## src/rtl/hazard_ctrl_mc.sv

```systemverilog
// Hazard unit for the 5-stage MIPS pipeline: forwarding, load-use,
// multi-cycle MDU stall, trap drain and a saturating stall counter.
module hazard_ctrl_mc #(
    parameter int REG_AW     = 5,
    parameter int MDU_LAT    = 4,
    parameter int TRAP_DRAIN = 2,
    parameter int CNT_W      = 16
) (
    input  logic              clk,
    input  logic              rst,
    input  logic              RegWrite_EM,
    input  logic              RegWrite_MW,
    input  logic              MemRead_DE,
    input  logic              Branch_taken,
    input  logic              mdu_start,
    input  logic              Overflow,
    input  logic              Break,
    input  logic              uses_rt_FD,
    input  logic [REG_AW-1:0] WriteReg_EM,
    input  logic [REG_AW-1:0] WriteReg_MW,
    input  logic [REG_AW-1:0] RS_DE,
    input  logic [REG_AW-1:0] RT_DE,
    input  logic [REG_AW-1:0] RS_FD,
    input  logic [REG_AW-1:0] RT_FD,
    output logic [1:0]        PCSrc,
    output logic [1:0]        ForwardA,
    output logic [1:0]        ForwardB,
    output logic              Stall_PC,
    output logic              Stall_FD,
    output logic              Stall_DE,
    output logic              flush_FD,
    output logic              flush_DE,
    output logic              trap_busy,
    output logic [CNT_W-1:0]  stall_count
);

    localparam int MAXC = (MDU_LAT > TRAP_DRAIN) ? MDU_LAT : TRAP_DRAIN;
    localparam int CW   = (MAXC > 1) ? $clog2(MAXC) : 1;

    typedef enum logic [1:0] {
        RUN      = 2'd0,
        MDU_WAIT = 2'd1,
        TRAP     = 2'd2
    } state_t;

    state_t        state, nstate;
    logic [CW-1:0] cnt, ncnt;
    logic          exc, load_use;

    function automatic logic [1:0] fwd_sel(input logic [REG_AW-1:0] src);
        logic [1:0] sel;
        sel = 2'b00;
        if (RegWrite_EM && WriteReg_EM != '0 && src == WriteReg_EM)
            sel = 2'b10;
        else if (RegWrite_MW && WriteReg_MW != '0 && src == WriteReg_MW)
            sel = 2'b01;
        return sel;
    endfunction

    assign ForwardA = fwd_sel(RS_DE);
    assign ForwardB = fwd_sel(RT_DE);

    assign exc      = Overflow | Break;
    assign load_use = MemRead_DE && RT_DE != '0 &&
                      (RT_DE == RS_FD || (uses_rt_FD && RT_DE == RT_FD));

    always_comb begin
        PCSrc     = 2'b00;
        Stall_PC  = 1'b0;
        Stall_FD  = 1'b0;
        Stall_DE  = 1'b0;
        flush_FD  = 1'b0;
        flush_DE  = 1'b0;
        trap_busy = 1'b0;
        nstate    = state;
        ncnt      = cnt;
        case (state)
            TRAP: begin
                Stall_PC  = 1'b1;
                flush_FD  = 1'b1;
                flush_DE  = 1'b1;
                trap_busy = 1'b1;
                if (cnt == '0) nstate = RUN;
                else           ncnt   = cnt - 1'b1;
            end
            MDU_WAIT: begin
                if (exc) begin
                    PCSrc    = 2'b11;
                    flush_FD = 1'b1;
                    flush_DE = 1'b1;
                    nstate   = TRAP;
                    ncnt     = CW'(TRAP_DRAIN - 1);
                end else begin
                    Stall_PC = 1'b1;
                    Stall_FD = 1'b1;
                    Stall_DE = 1'b1;
                    if (cnt == '0) nstate = RUN;
                    else           ncnt   = cnt - 1'b1;
                end
            end
            default: begin
                if (exc) begin
                    PCSrc    = 2'b11;
                    flush_FD = 1'b1;
                    flush_DE = 1'b1;
                    nstate   = TRAP;
                    ncnt     = CW'(TRAP_DRAIN - 1);
                end else if (mdu_start) begin
                    Stall_PC = 1'b1;
                    Stall_FD = 1'b1;
                    Stall_DE = 1'b1;
                    // the RUN cycle itself is the first of MDU_LAT stalls
                    if (MDU_LAT > 1) begin
                        nstate = MDU_WAIT;
                        ncnt   = CW'(MDU_LAT - 2);
                    end
                end else if (Branch_taken) begin
                    PCSrc    = 2'b01;
                    flush_FD = 1'b1;
                    flush_DE = 1'b1;
                end else if (load_use) begin
                    Stall_PC = 1'b1;
                    Stall_FD = 1'b1;
                    flush_DE = 1'b1;
                end
            end
        endcase
    end

    always_ff @(posedge clk or posedge rst) begin
        if (rst) begin
            state       <= RUN;
            cnt         <= '0;
            stall_count <= '0;
        end else begin
            state <= nstate;
            cnt   <= ncnt;
            if (Stall_PC && stall_count != {CNT_W{1'b1}})
                stall_count <= stall_count + CNT_W'(1);
        end
    end

endmodule

```

## config.mk

```make
export PLATFORM = ihp-sg13g2
export DESIGN_NAME = hazard_ctrl_mc
export DESIGN_NICKNAME = d
export VERILOG_FILES = /design/src/rtl/hazard_ctrl_mc.sv
export SDC_FILE = /design/constraint.sdc
export NUM_CORES = 1
export LEC_CHECK = 0
export CORE_UTILIZATION = 45
export DETAILED_ROUTE_END_ITERATION = 8
export DONT_BUFFER_PORTS = 1
export HOLD_SLACK_MARGIN = 0.12
export PLACE_DENSITY_LB_ADDON = 0.08
export SYNTH_ARGS = -nofsm -noshare
export SYNTH_HDL_FRONTEND = slang
export SYNTH_SLANG_ARGS = --single-unit
```

## constraint.sdc

```tcl
create_clock -name clk -period 3.3 [get_ports clk]
set_input_delay 0.99 -clock clk [delete_from_list [all_inputs] [get_ports clk]]
set_output_delay 0.99 -clock clk [all_outputs]
set_load 0.02 [all_outputs]
```

* Word-level counts from Yosys, hierarchy flattened
Index checks and enable logic that the tools add are counted.
Storage, ports and cells: register bits after elaboration 20, output and inout bits 28
Cells by class: add/sub/neg operators 2, equality and inequality tests 9, multiplexer cells 39, bitwise logic cells 1, reductions and logical operators 16
Operator list (count):
- 5-bit equality test | 6
- 2-bit 2-to-1 mux | 12
- 1-bit 2-to-1 mux | 19
- 16-bit by 1-bit adder with 16-bit output (second input constant) | 1
- 16-bit != test (second input constant) | 1
- 5-bit nonzero test | 3
- 2-bit case mux with 2 select lines | 3
- 1-bit logical AND | 10
- 1-bit case mux with 2 select lines | 5
- 4-bit nonzero test | 1
- 2-bit by 1-bit equality test with 1-bit output (second input constant) | 1
- 2-bit equality test (second input constant) | 1
- 2-bit logical NOT | 1
- 2-bit by 1-bit subtractor with 2-bit output (second input constant) | 1
- 1-bit logical OR | 1
- 1-bit bitwise OR | 1

* Depth between registers and ports, before layout
Gate-level depths: netlist of the first run.
depth after elaboration 10, depth in mapped cells 8, gate-level depth less buffers 6

* Worst setup path before layout of the first run
No wires, ideal clock.
path kind input to output, start point input WriteReg_EM[2], end point output ForwardA[0], arrival 1.781 ns, data required time 2.310 ns, path slack 0.529 ns, stages 4, buffers on the path 0, cells stage by stage or4_1 o21ai_1 nor4_1 nor4_1
On the way: cells in the longest elaborated chain, start to end 4, elaborated cells between the ends (all ways) 5, those cells by class 1 x eq/ne; 1 x mux; 3 x reduce/logical
Ends and longest elaborated chain:
- from (decl) | RTL line 19 | input logic [REG_AW-1:0] WriteReg_EM,
- 5-bit nonzero test | RTL line 53 | if (RegWrite_EM && WriteReg_EM != '0 && src == WriteReg_EM)
- 1-bit logical AND | RTL line 53
- 1-bit logical AND * | RTL line 53
- 2-bit 2-to-1 mux * | RTL line 53
- to (decl) | RTL line 26 | output logic [1:0] ForwardA,
Every way passes the cells marked *; elsewhere a longest branch is shown, timed or not.

* Final worst setup path of the first run
start point input WriteReg_EM[0], end point output ForwardA[0]
The elaborated chain is that of the path after synthesis.

==> results_dict.tcl, run 1 <==
set metrics [dict create \
    status "finished, final reports clean" \
    syn_inst 157 \
    powerDensity_nw_per_um2 281 \
    initialDrtViolationCount 38 \
    synth.area.top_cells "dfrbpq_1, xor2_1, xnor2_1" \
    report.final.slew_viol_count 0 \
    cts-root-buf "buf_4" \
    cts-htree-levels 2 \
    fin_crit_sh_pct 88.2 \
    cts_tree "done" \
    p_leak_nw 186 \
    layout-drive-gt1-share_pct 4.22 \
    drc_errors 0 \
    required_ns 2.31 \
    ys_warn_count 1 \
    io_buffers 0 \
    synth_area_um2 2580 \
    grt_use_metal3_pct 9.33 \
    metal4_usage_pct 0.157 \
    synth_xor_area_share_pct 24.2 \
    grt_pass1_wl_um 8010 \
    syn_nets 197 \
    grt_pass1_vias 1180 \
    grt_util_metal2_pct 14.9 \
    worstMarginPinSlew_ns 0.529 \
    timing.rr.start "state[1]" \
    postCtsSetupBuffers 0 \
    area_growth_pct 1.76 \
    core_um2 5410 \
    maxCapViolCount 0 \
    detailed_place_hpwl_um 4320 \
    yosysTopAreaCell "dfrbpq_1" \
    vias_per_cell 6.63 \
    crit_start "WriteReg_EM[0]" \
    setup_viol 0 \
    clk_pin_slew_ns 0.04 \
    cts_buffers 5 \
    fp.dieW_um 111 \
    seq_area_frac_synth_pct 38.0 \
    drt_first_pass_iters 4 \
    hp-class "reg2reg" \
    synth_top_area_share_pct 38.0 \
    cts_num_sinks 20 \
    yosys.area_share.simple_pct 25.7 \
    taps 0 \
    die_h_um 111 \
    final_hold_viol_count 0 \
    drv_fanout 0 \
    crit_path_start_kind "input pin" \
    synth_mux_area_share_pct 0.704 \
    routed_wirelength_um 4990 \
    synth_comb_area_leader "simple AND/OR/NAND/NOR gates" \
    start_util_pct 47.6 \
    clock_path_buffers 2 \
    min-delay-start "cnt[1]" \
    rsz0062_at_grt "false" \
    tns_ns 0 \
    postRouteAntennaNets 0 \
    insertion_delay_ns 0.18 \
    num_vias 1101 \
    path_class "in2out" \
    gr-total-overflow 0 \
    ys_seq_elements 20 \
    endpoint_kind "primary output" \
    arrival_ns 1.92 \
    routedWlPerCell_um 30.1 \
    nNetsFinal 208 \
    synth_ff_type "dfrbpq_1" \
    io_pins 68 \
    globalplace.congestion 0.632 \
    syn_area_per_cell_um2 16.4 \
    synth-compound-area-share_pct 6.55 \
    skew_ns 0.00266 \
    layout_min_cycle_time_ns 2.91 \
    maxSlewHeadroom_pct 78.9 \
    cts_hold_buf 0 \
    max_freq_mhz 344 \
    busiest_layer "Metal2" \
    rows 19 \
    ys_types 28 \
    antenna_found_initial 0 \
    post_cts_resized 0 \
    hold_slack_ns 0.321 \
    cp_max_fo 3 \
    die-area_um2 12200 \
    grt_max_degree 9 \
    n_antenna_cell 0 \
    grt_use_total_pct 5.91 \
    peakVddDrop_uv 1230 \
]
## cells by family (layout without fill, tap and decap cells)
| logic type | count (synthesis) | in the layout |
|---|---|---|
| compound gates | 17 | 17 |
| simple gates | 65 | 65 |
| buf+inv | 11 | 20 |
| mux | 1 | 1 |
| flops | 20 | 20 |
| xor+xnor | 43 | 43 |
## flip-flops by register name, indices dropped and copies added (netlist names)
signal,flops
cnt,2
state,2
stall_count,16
## worst max-delay path, stage by stage
cell and delay [ns]:
xnor2_1 0.07, nand3_1 0.09, nor4_1 0.47, nor4_1 0.15, buf_1 0.14
## final timing paths
check | to | slack [ns] | cells past startpoint
setup / recovery | ForwardA[0] | 0.39 | 5
hold / removal | cnt[1] | 0.32 | 2
setup reg to reg | stall_count[12] | 1.45 | 9
hold reg to reg | cnt[1] | 0.32 | 2
max in group asynchronous | stall_count[2] | 1.96 | 2
min in group asynchronous | cnt[0] | 1.07 | 1
## where the power goes
group	switching [W]	internal (W)	total (W)
clock	0.0000474	0.0000555	0.000103
sequential	0.0000592	0.000406	0.000466
combinational	0.0000985	0.0000694	0.000168
total	0.000205	0.000531	0.000737
## metal layers
| layer | share of wire, % | wire [um] |
|---|---|---|
| Metal3 | 46 | 2270 |
| Metal4 | 0.86 | 43 |
| Metal5 | 0 | 0 |
| Metal2 | 54 | 2680 |
## synth_stat cells, types with 4 or more instances
library cell / number
xnor2_1: 20
nor4_1: 5
or2_1: 5
nand2_1: 4
or4_1: 5
and2_1: 6
nor2_1: 6
o21ai_1: 8
nand3_1: 10
xor2_1: 23
a21oi_1: 4
inv_1: 7
nand4_1: 9
dfrbpq_1: 20
## cell type report
class | count | area [um2]
fill | 315 | 2790
multi-input combinational | 126 | 1470
sequential | 20 | 980
clock buffer | 5 | 72.6
timing repair buffer | 8 | 58.1
inverter | 7 | 38.1
## cell usage in the layout (no fill, tap or decap), drive strengths merged, types with 2 or more instances in the layout
| cell type | synthesis | layout |
|---|---|---|
| nor2b | 3 | 3 |
| nand3 | 10 | 10 |
| and2 | 6 | 6 |
| inv | 7 | 7 |
| and4 | 3 | 3 |
| or2 | 5 | 5 |
| nor2 | 6 | 6 |
| nand4 | 9 | 9 |
| nand3b | 3 | 3 |
| o21ai | 8 | 8 |
| a21oi | 4 | 4 |
| a22oi | 3 | 3 |
| nor3 | 3 | 3 |
| dfrbpq | 20 | 20 |
| buf | 4 | 13 |
| xnor2 | 20 | 20 |
| or4 | 5 | 5 |
| nand2b | 2 | 2 |
| xor2 | 23 | 23 |
| nor4 | 5 | 5 |
| nand2 | 4 | 4 |
## per-stage QoR
stage	cells	util (%)	power [W]	setup slack, ns	instance area, um2
final	166	48.4	0.000737	0.390	2620
after detailed placement	161	47.1	0.000639	0.381	2550
after global placement	161	47.1	0.000633	0.406	2550
after floorplan	157	-	0.000610	0.529	2580
after global routing	166	48.4	0.000777	0.316	2620
after CTS	166	48.4	0.000743	0.381	2620
Power figures use the tool's default switching activity.
==> inputs of run 2 (changes only) <==
--- a/config.mk
+++ b/config.mk
@@ -7,2 +7,3 @@
 export LEC_CHECK = 0
+export ABC_AREA = 1
 export CORE_UTILIZATION = 45
@@ -10,3 +11,3 @@
 export DONT_BUFFER_PORTS = 1
-export HOLD_SLACK_MARGIN = 0.12
+export HOLD_SLACK_MARGIN = 0.15
 export PLACE_DENSITY_LB_ADDON = 0.08
==> constraint.sdc (replaced) <==
create_clock -name clk -period 3.3 [get_ports clk]
set_input_delay 0.33 -clock clk [delete_from_list [all_inputs] [get_ports clk]]
set_output_delay 0.33 -clock clk [all_outputs]
set_load 0.02 [all_outputs]
==> run 2 against run 1 <==
First-iteration DRC count grew 53%; final cell count grew 31%; non-clock buffer count fell by 2; synthesized area up 8.9%; count of clock-buffer cells in the layout did not move; utilization rose by 0.15 points; die area up 6.0%; clock skew about the same.
==> results_dict.tcl, run 2 <==
set metrics [dict create \
    n_fill_cell 361 \
    drc_errors 0 \
    grt_use_total_pct 6.35 \
    min-delay-start "mdu_start" \
    top_regs "stall_count x16, cnt x2, state x2" \
    p_comb_share_pct 26.6 \
    start_util_pct 47.4 \
    final_cell_mix "nand2_1, inv_1, nand3_1, xnor2_1, dfrbpq_1" \
    synth_top_area_share_pct 34.9 \
    core_um2 5910 \
    die-area_um2 13000 \
    final_common_cell "nand2_1" \
    intPower_w 0.000522 \
    post_cts_resized 0 \
    ys_seq_elements 20 \
    syn_nets 250 \
    crit_path_start_kind "flip-flop" \
    pwr-share-clk_pct 14.5 \
    syn_area_per_cell_um2 13.4 \
    timing.rr.start "stall_count[0]" \
    peakVddDrop_uv 2070 \
    rrSetupSlack_ns 0.99 \
    grt_pass1_wl_um 8870 \
    yosysTopAreaCell "dfrbpq_1" \
    worstMarginPinSlew_ns 0.551 \
    required_ns 3.37 \
    postCtsSetupBuffers 0 \
    top_register "stall_count" \
    place_area_um2 2800 \
    area_growth_pct 2.46 \
    vias_per_cell 6.26 \
    powerDensity_nw_per_um2 265 \
    cp_max_fo 8 \
    routed_wirelength_um 5790 \
    crit_start "stall_count[0]" \
    hp-class "in2reg" \
    ys_types 22 \
    cts-htree-levels 2 \
    final_hold_viol_count 0 \
    r2r_cells 11 \
    die_h_um 114 \
    antenna_found_initial 0 \
    taps 0 \
    rows 20 \
    hold_depth 2 \
    yosys-top-cells-count "nand2_1, inv_1, nand3_1" \
    ys_warn_count 1 \
    drv_fanout 0 \
    num_vias 1359 \
    p_switching_w 0.000240 \
    min_to "state[0]" \
    design_area_um2 2870 \
    fin_crit_sh_pct 69.9 \
    switching_share_pct 31.5 \
    cts-root-buf "buf_4" \
    layout-drive-gt1-share_pct 9.22 \
    status "finished, final reports clean" \
    insertion_delay_ns 0.19 \
    worst_r2r_endpoint "stall_count[7]" \
    syn_inst 210 \
    clock_path_buffers 2 \
    postRouteAntennaNets 0 \
    globalplace.congestion 0.562 \
    setup_viol 0 \
    cts_hold_buf 0 \
    io_pins 68 \
    dr_wl_metal4_um 78 \
    wl_metal2_um 3210 \
    drt_first_pass_iters 4 \
    synth_comb_area_leader "simple AND/OR/NAND/NOR gates" \
    rsz0062_at_grt "false" \
    clk_pin_slew_ns 0.04 \
    wl_metal3_um 2500 \
    path_class "reg2reg" \
    skew_ns 0.00310 \
    endpoint_kind "flip-flop" \
    n_antenna_cell 0 \
    synth-compound-area-share_pct 7.24 \
    synth.area.top_cells "dfrbpq_1, xnor2_1, nand2_1" \
    maxSlewHeadroom_pct 78.0 \
    power_w 0.000763 \
    nNetsFinal 259 \
    maxCapViolCount 0 \
    gr-total-overflow 0 \
    grt_max_degree 9 \
    seq_area_frac_synth_pct 34.9 \
    max_freq_mhz 433 \
    cts_tree "done" \
    synth_ff_type "dfrbpq_1" \
    report.final.slew_viol_count 0 \
    power_frac_seq_pct 58.9 \
    fp.dieW_um 114 \
    arrival_ns 2.38 \
    cts_num_sinks 20 \
    layout_min_cycle_time_ns 2.31 \
    io_buffers 0 \
    synth_area_um2 2810 \
    synth_mux_area_share_pct 0 \
    p_leak_nw 199 \
    routedWlPerCell_um 26.7 \
    cts_buffers 5 \
    grt_pass1_vias 1317 \
    synth_most_common_cell "nand2_1" \
    initialDrtViolationCount 58 \
    detailed_place_hpwl_um 4870 \
    largest_reg_flops 16 \
    synth_xor_area_share_pct 17.6 \
    tns_ns 0 \
    yosys.area_share.simple_pct 33.5 \
]
[run 2: cell families (layout without fill, tap and decap cells)]
family	count (synthesis)	count (layout)
compound gates	21	21
buf+inv	30	37
xor+xnor	34	34
flops	20	20
simple gates	105	105
[run 2: layer usage]
metal,global-route usage [%],part of all wire (%),vias to the layer above
Metal3,9.67,43,20
Metal2,16.6,55,625
Metal5,0,0,-
Metal1,-,-,714
Metal4,0,1.3,0
[run 2: worst max-delay path: stages (launching register included)]
cell,delay [ns]
dfrbpq_1,0.30
nand2_2,0.11
nor3_2,0.17
nand4_1,0.24
nor3_2,0.18
nand3_1,0.22
nor3_2,0.16
nand3_1,0.27
nand2_2,0.18
buf_1,0.23
nand2_1,0.09
nand2_1,0.04
[run 2: cell type report]
cell class                 count  area, um2  share of cell area [%]
sequential                    20        980                    34.1
multi-input combinational    160       1640                    56.9
timing repair buffer           6       43.5                    1.52
inverter                      26        142                    4.92
clock buffer                   5       72.6                    2.53
[run 2: how the worst max path moves through the flow]
stage                      to  slack (ns)  depth (start not counted)
6_report       stall_count[7]        0.99                         11
5_1_grt        stall_count[7]        0.70                         11
4_1_cts        stall_count[7]        0.97                         11
3_5_place_dp   stall_count[7]        1.01                         11
3_3_place_gp   stall_count[7]        1.12                         11
2_1_floorplan  stall_count[4]        1.55                         11
[run 2: stage by stage]
stage	instances	util, %	setup slack (ns)	hold WS, ns
global route	217	48.6	0.696	0.277
floorplan	210	-	1.55	0.275
finish	217	48.6	0.992	0.281
CTS	217	48.6	0.973	0.274
global placement	212	47.4	1.12	0.290
detailed placement	212	47.4	1.01	0.300
[run 2: power by group through the flow]
stage	clock, W	sequential, W	combinational [W]
CTS	0.000115	0.000452	0.000205
floorplan	0	0.000443	0.000183
global placement	0	0.000455	0.000200
global route	0.000124	0.000457	0.000229
finish	0.000110	0.000449	0.000203
detailed placement	0	0.000455	0.000205
==> inputs of run 3 (changes only) <==
clock period = 2.3 ns   (was 3.3 ns; I/O delays follow)
==> run 3 against run 2 <==
Sequential power rose by 44%; final cell count rose by 2.8%; critical path depth rose by 1; hold slack got worse by 0.10 ns; critical path type unchanged; via count rose by 1.9%; routed wire length fell by 1.5%; register-to-register slack got worse by 0.71 ns.
==> results_dict.tcl, run 3 (same netlist as run 2, synthesis figures left out) <==
set metrics [dict create \
    io_buffers 0 \
    report.final.slew_viol_count 0 \
    layout_min_cycle_time_ns 2.01 \
    num_vias 1385 \
    cts_num_sinks 20 \
    layout-drive-gt1-share_pct 9.42 \
    hold_depth 2 \
    final_hold_viol_count 0 \
    min-delay-start "mdu_start" \
    peakVddDrop_uv 1960 \
    insertion_delay_ns 0.19 \
    crit_path_start_kind "flip-flop" \
    rsz0062_at_grt "false" \
    min_to "state[0]" \
    fin_ws_ns 0.287 \
    final_common_cell "nand2_1" \
    start_util_pct 47.4 \
    clock_path_buffers 2 \
    tns_ns 0 \
    globalplace.congestion 0.560 \
    die_h_um 114 \
    arrival_ns 2.09 \
    worstMarginPinSlew_ns 0.529 \
    required_ns 2.37 \
    hold_slack_ns 0.176 \
    cts-htree-levels 2 \
    top_register "stall_count" \
    io_pins 68 \
    final_cell_mix "nand2_1, inv_1, nand3_1, xnor2_1, dfrbpq_1" \
    layout.cells.non_filler 223 \
    hp-class "in2reg" \
    powerDensity_nw_per_um2 376 \
    drv_fanout 0 \
    endpoint_kind "flip-flop" \
    drt_first_pass_iters 4 \
    detailed_place_hpwl_um 4860 \
    skew_ns 0.00853 \
    path_class "reg2reg" \
    drc_errors 0 \
    top_regs "stall_count x16, cnt x2, state x2" \
    cts_hold_buf 0 \
    nNetsFinal 265 \
    status "finished, final reports clean" \
    timing.rr.start "stall_count[0]" \
    gr-total-overflow 0 \
    area_growth_pct 4.08 \
    grt_use_total_pct 6.35 \
    initialDrtViolationCount 77 \
    cts_buffers 5 \
    routed_wirelength_um 5700 \
    vias_per_cell 6.21 \
    die-area_um2 13000 \
    seq_area_um2 980 \
    worst_r2r_endpoint "stall_count[5]" \
    rrSetupSlack_ns 0.29 \
    routedWlPerCell_um 25.6 \
    n_fill_cell 354 \
    cts-root-buf "buf_4" \
    grt_pass1_wl_um 8860 \
    cp_max_fo 8 \
    maxCapViolCount 0 \
    largest_reg_flops 16 \
    clk_pin_slew_ns 0.05 \
    place_inst 216 \
    grt_max_degree 9 \
    r2r_cells 12 \
    setup_viol 0 \
    taps 0 \
    max_freq_mhz 497 \
    maxSlewHeadroom_pct 78.9 \
    post-place-ws_ns 0.254 \
    fp.dieW_um 114 \
    rows 20 \
    core_um2 5910 \
    antenna_found_initial 0 \
    p_leak_nw 198 \
    grt_pass1_vias 1328 \
    multi_input_area_um2 1640 \
    fin_crit_sh_pct 87.5 \
    postRouteAntennaNets 0 \
    n_antenna_cell 0 \
    post_cts_resized 0 \
    post-route-util_pct 49.4 \
    cts_tree "done" \
]
-- run 3: cell count changes in the layout (fill, tap and decap cells not counted), sizes merged --
cell,delta
buf,+6
-- run 3: where the power goes --
group	internal, W	total, W	switching, W
Combinational	0.000108	0.000296	0.000188
Sequential	0.000565	0.000645	0.0000798
Clock	0.0000798	0.000156	0.0000760
-- run 3: worst max-delay path by stage --
stage,slack (ns),from,end,cells past startpoint
after floorplan,0.55,stall_count[0],stall_count[4],11
after global placement,0.35,stall_count[0],stall_count[5],11
after detailed placement,0.25,stall_count[0],stall_count[5],11
after CTS,0.21,stall_count[0],stall_count[5],11
after global routing,0.1,stall_count[0],stall_count[5],12
final,0.29,stall_count[0],stall_count[5],12
-- run 3: per-stage QoR --
stage,area [um2],total power [W]
floorplan,2810,0.000898
global placement,2830,0.000946
detailed placement,2830,0.000952
CTS,2900,0.00111
global route,2920,0.00117
finish,2920,0.00110
-- run 3: critical path, stage by stage, from the launching register on --
cell      delay (ns)
dfrbpq_1        0.30
nand2_2         0.11
nor3_2          0.16
nand4_1         0.12
buf_2           0.12
nor3_2          0.13
nand3_1         0.21
nor3_2          0.16
nand3_1         0.15
nand2_2         0.13
buf_1           0.19
nand2_1         0.07
nand2_1         0.03
-- run 3: cell type report --
cell class / count / share of cell area [%]
multi-input cells: 160 / 56.1
flip-flops and latches: 20 / 33.6
inverters: 26 / 4.85
repair buffers: 12 / 3.05
clock buffers: 5 / 2.49
-- run 3: what timing repair did --
item                       in CTS  in global routing
setup endpoints to repair       0                  1
hold endpoints to repair        0                  0
setup buffers                   0                  2
-- run 3: metal layers --
metal / up-vias / global-route usage, % / wire, um
Metal4: 0 / 0 / 230
Metal5: - / 0 / 0
Metal3: 36 / 9.44 / 2450
Metal1: 728 / - / -
Metal2: 621 / 16.9 / 3020
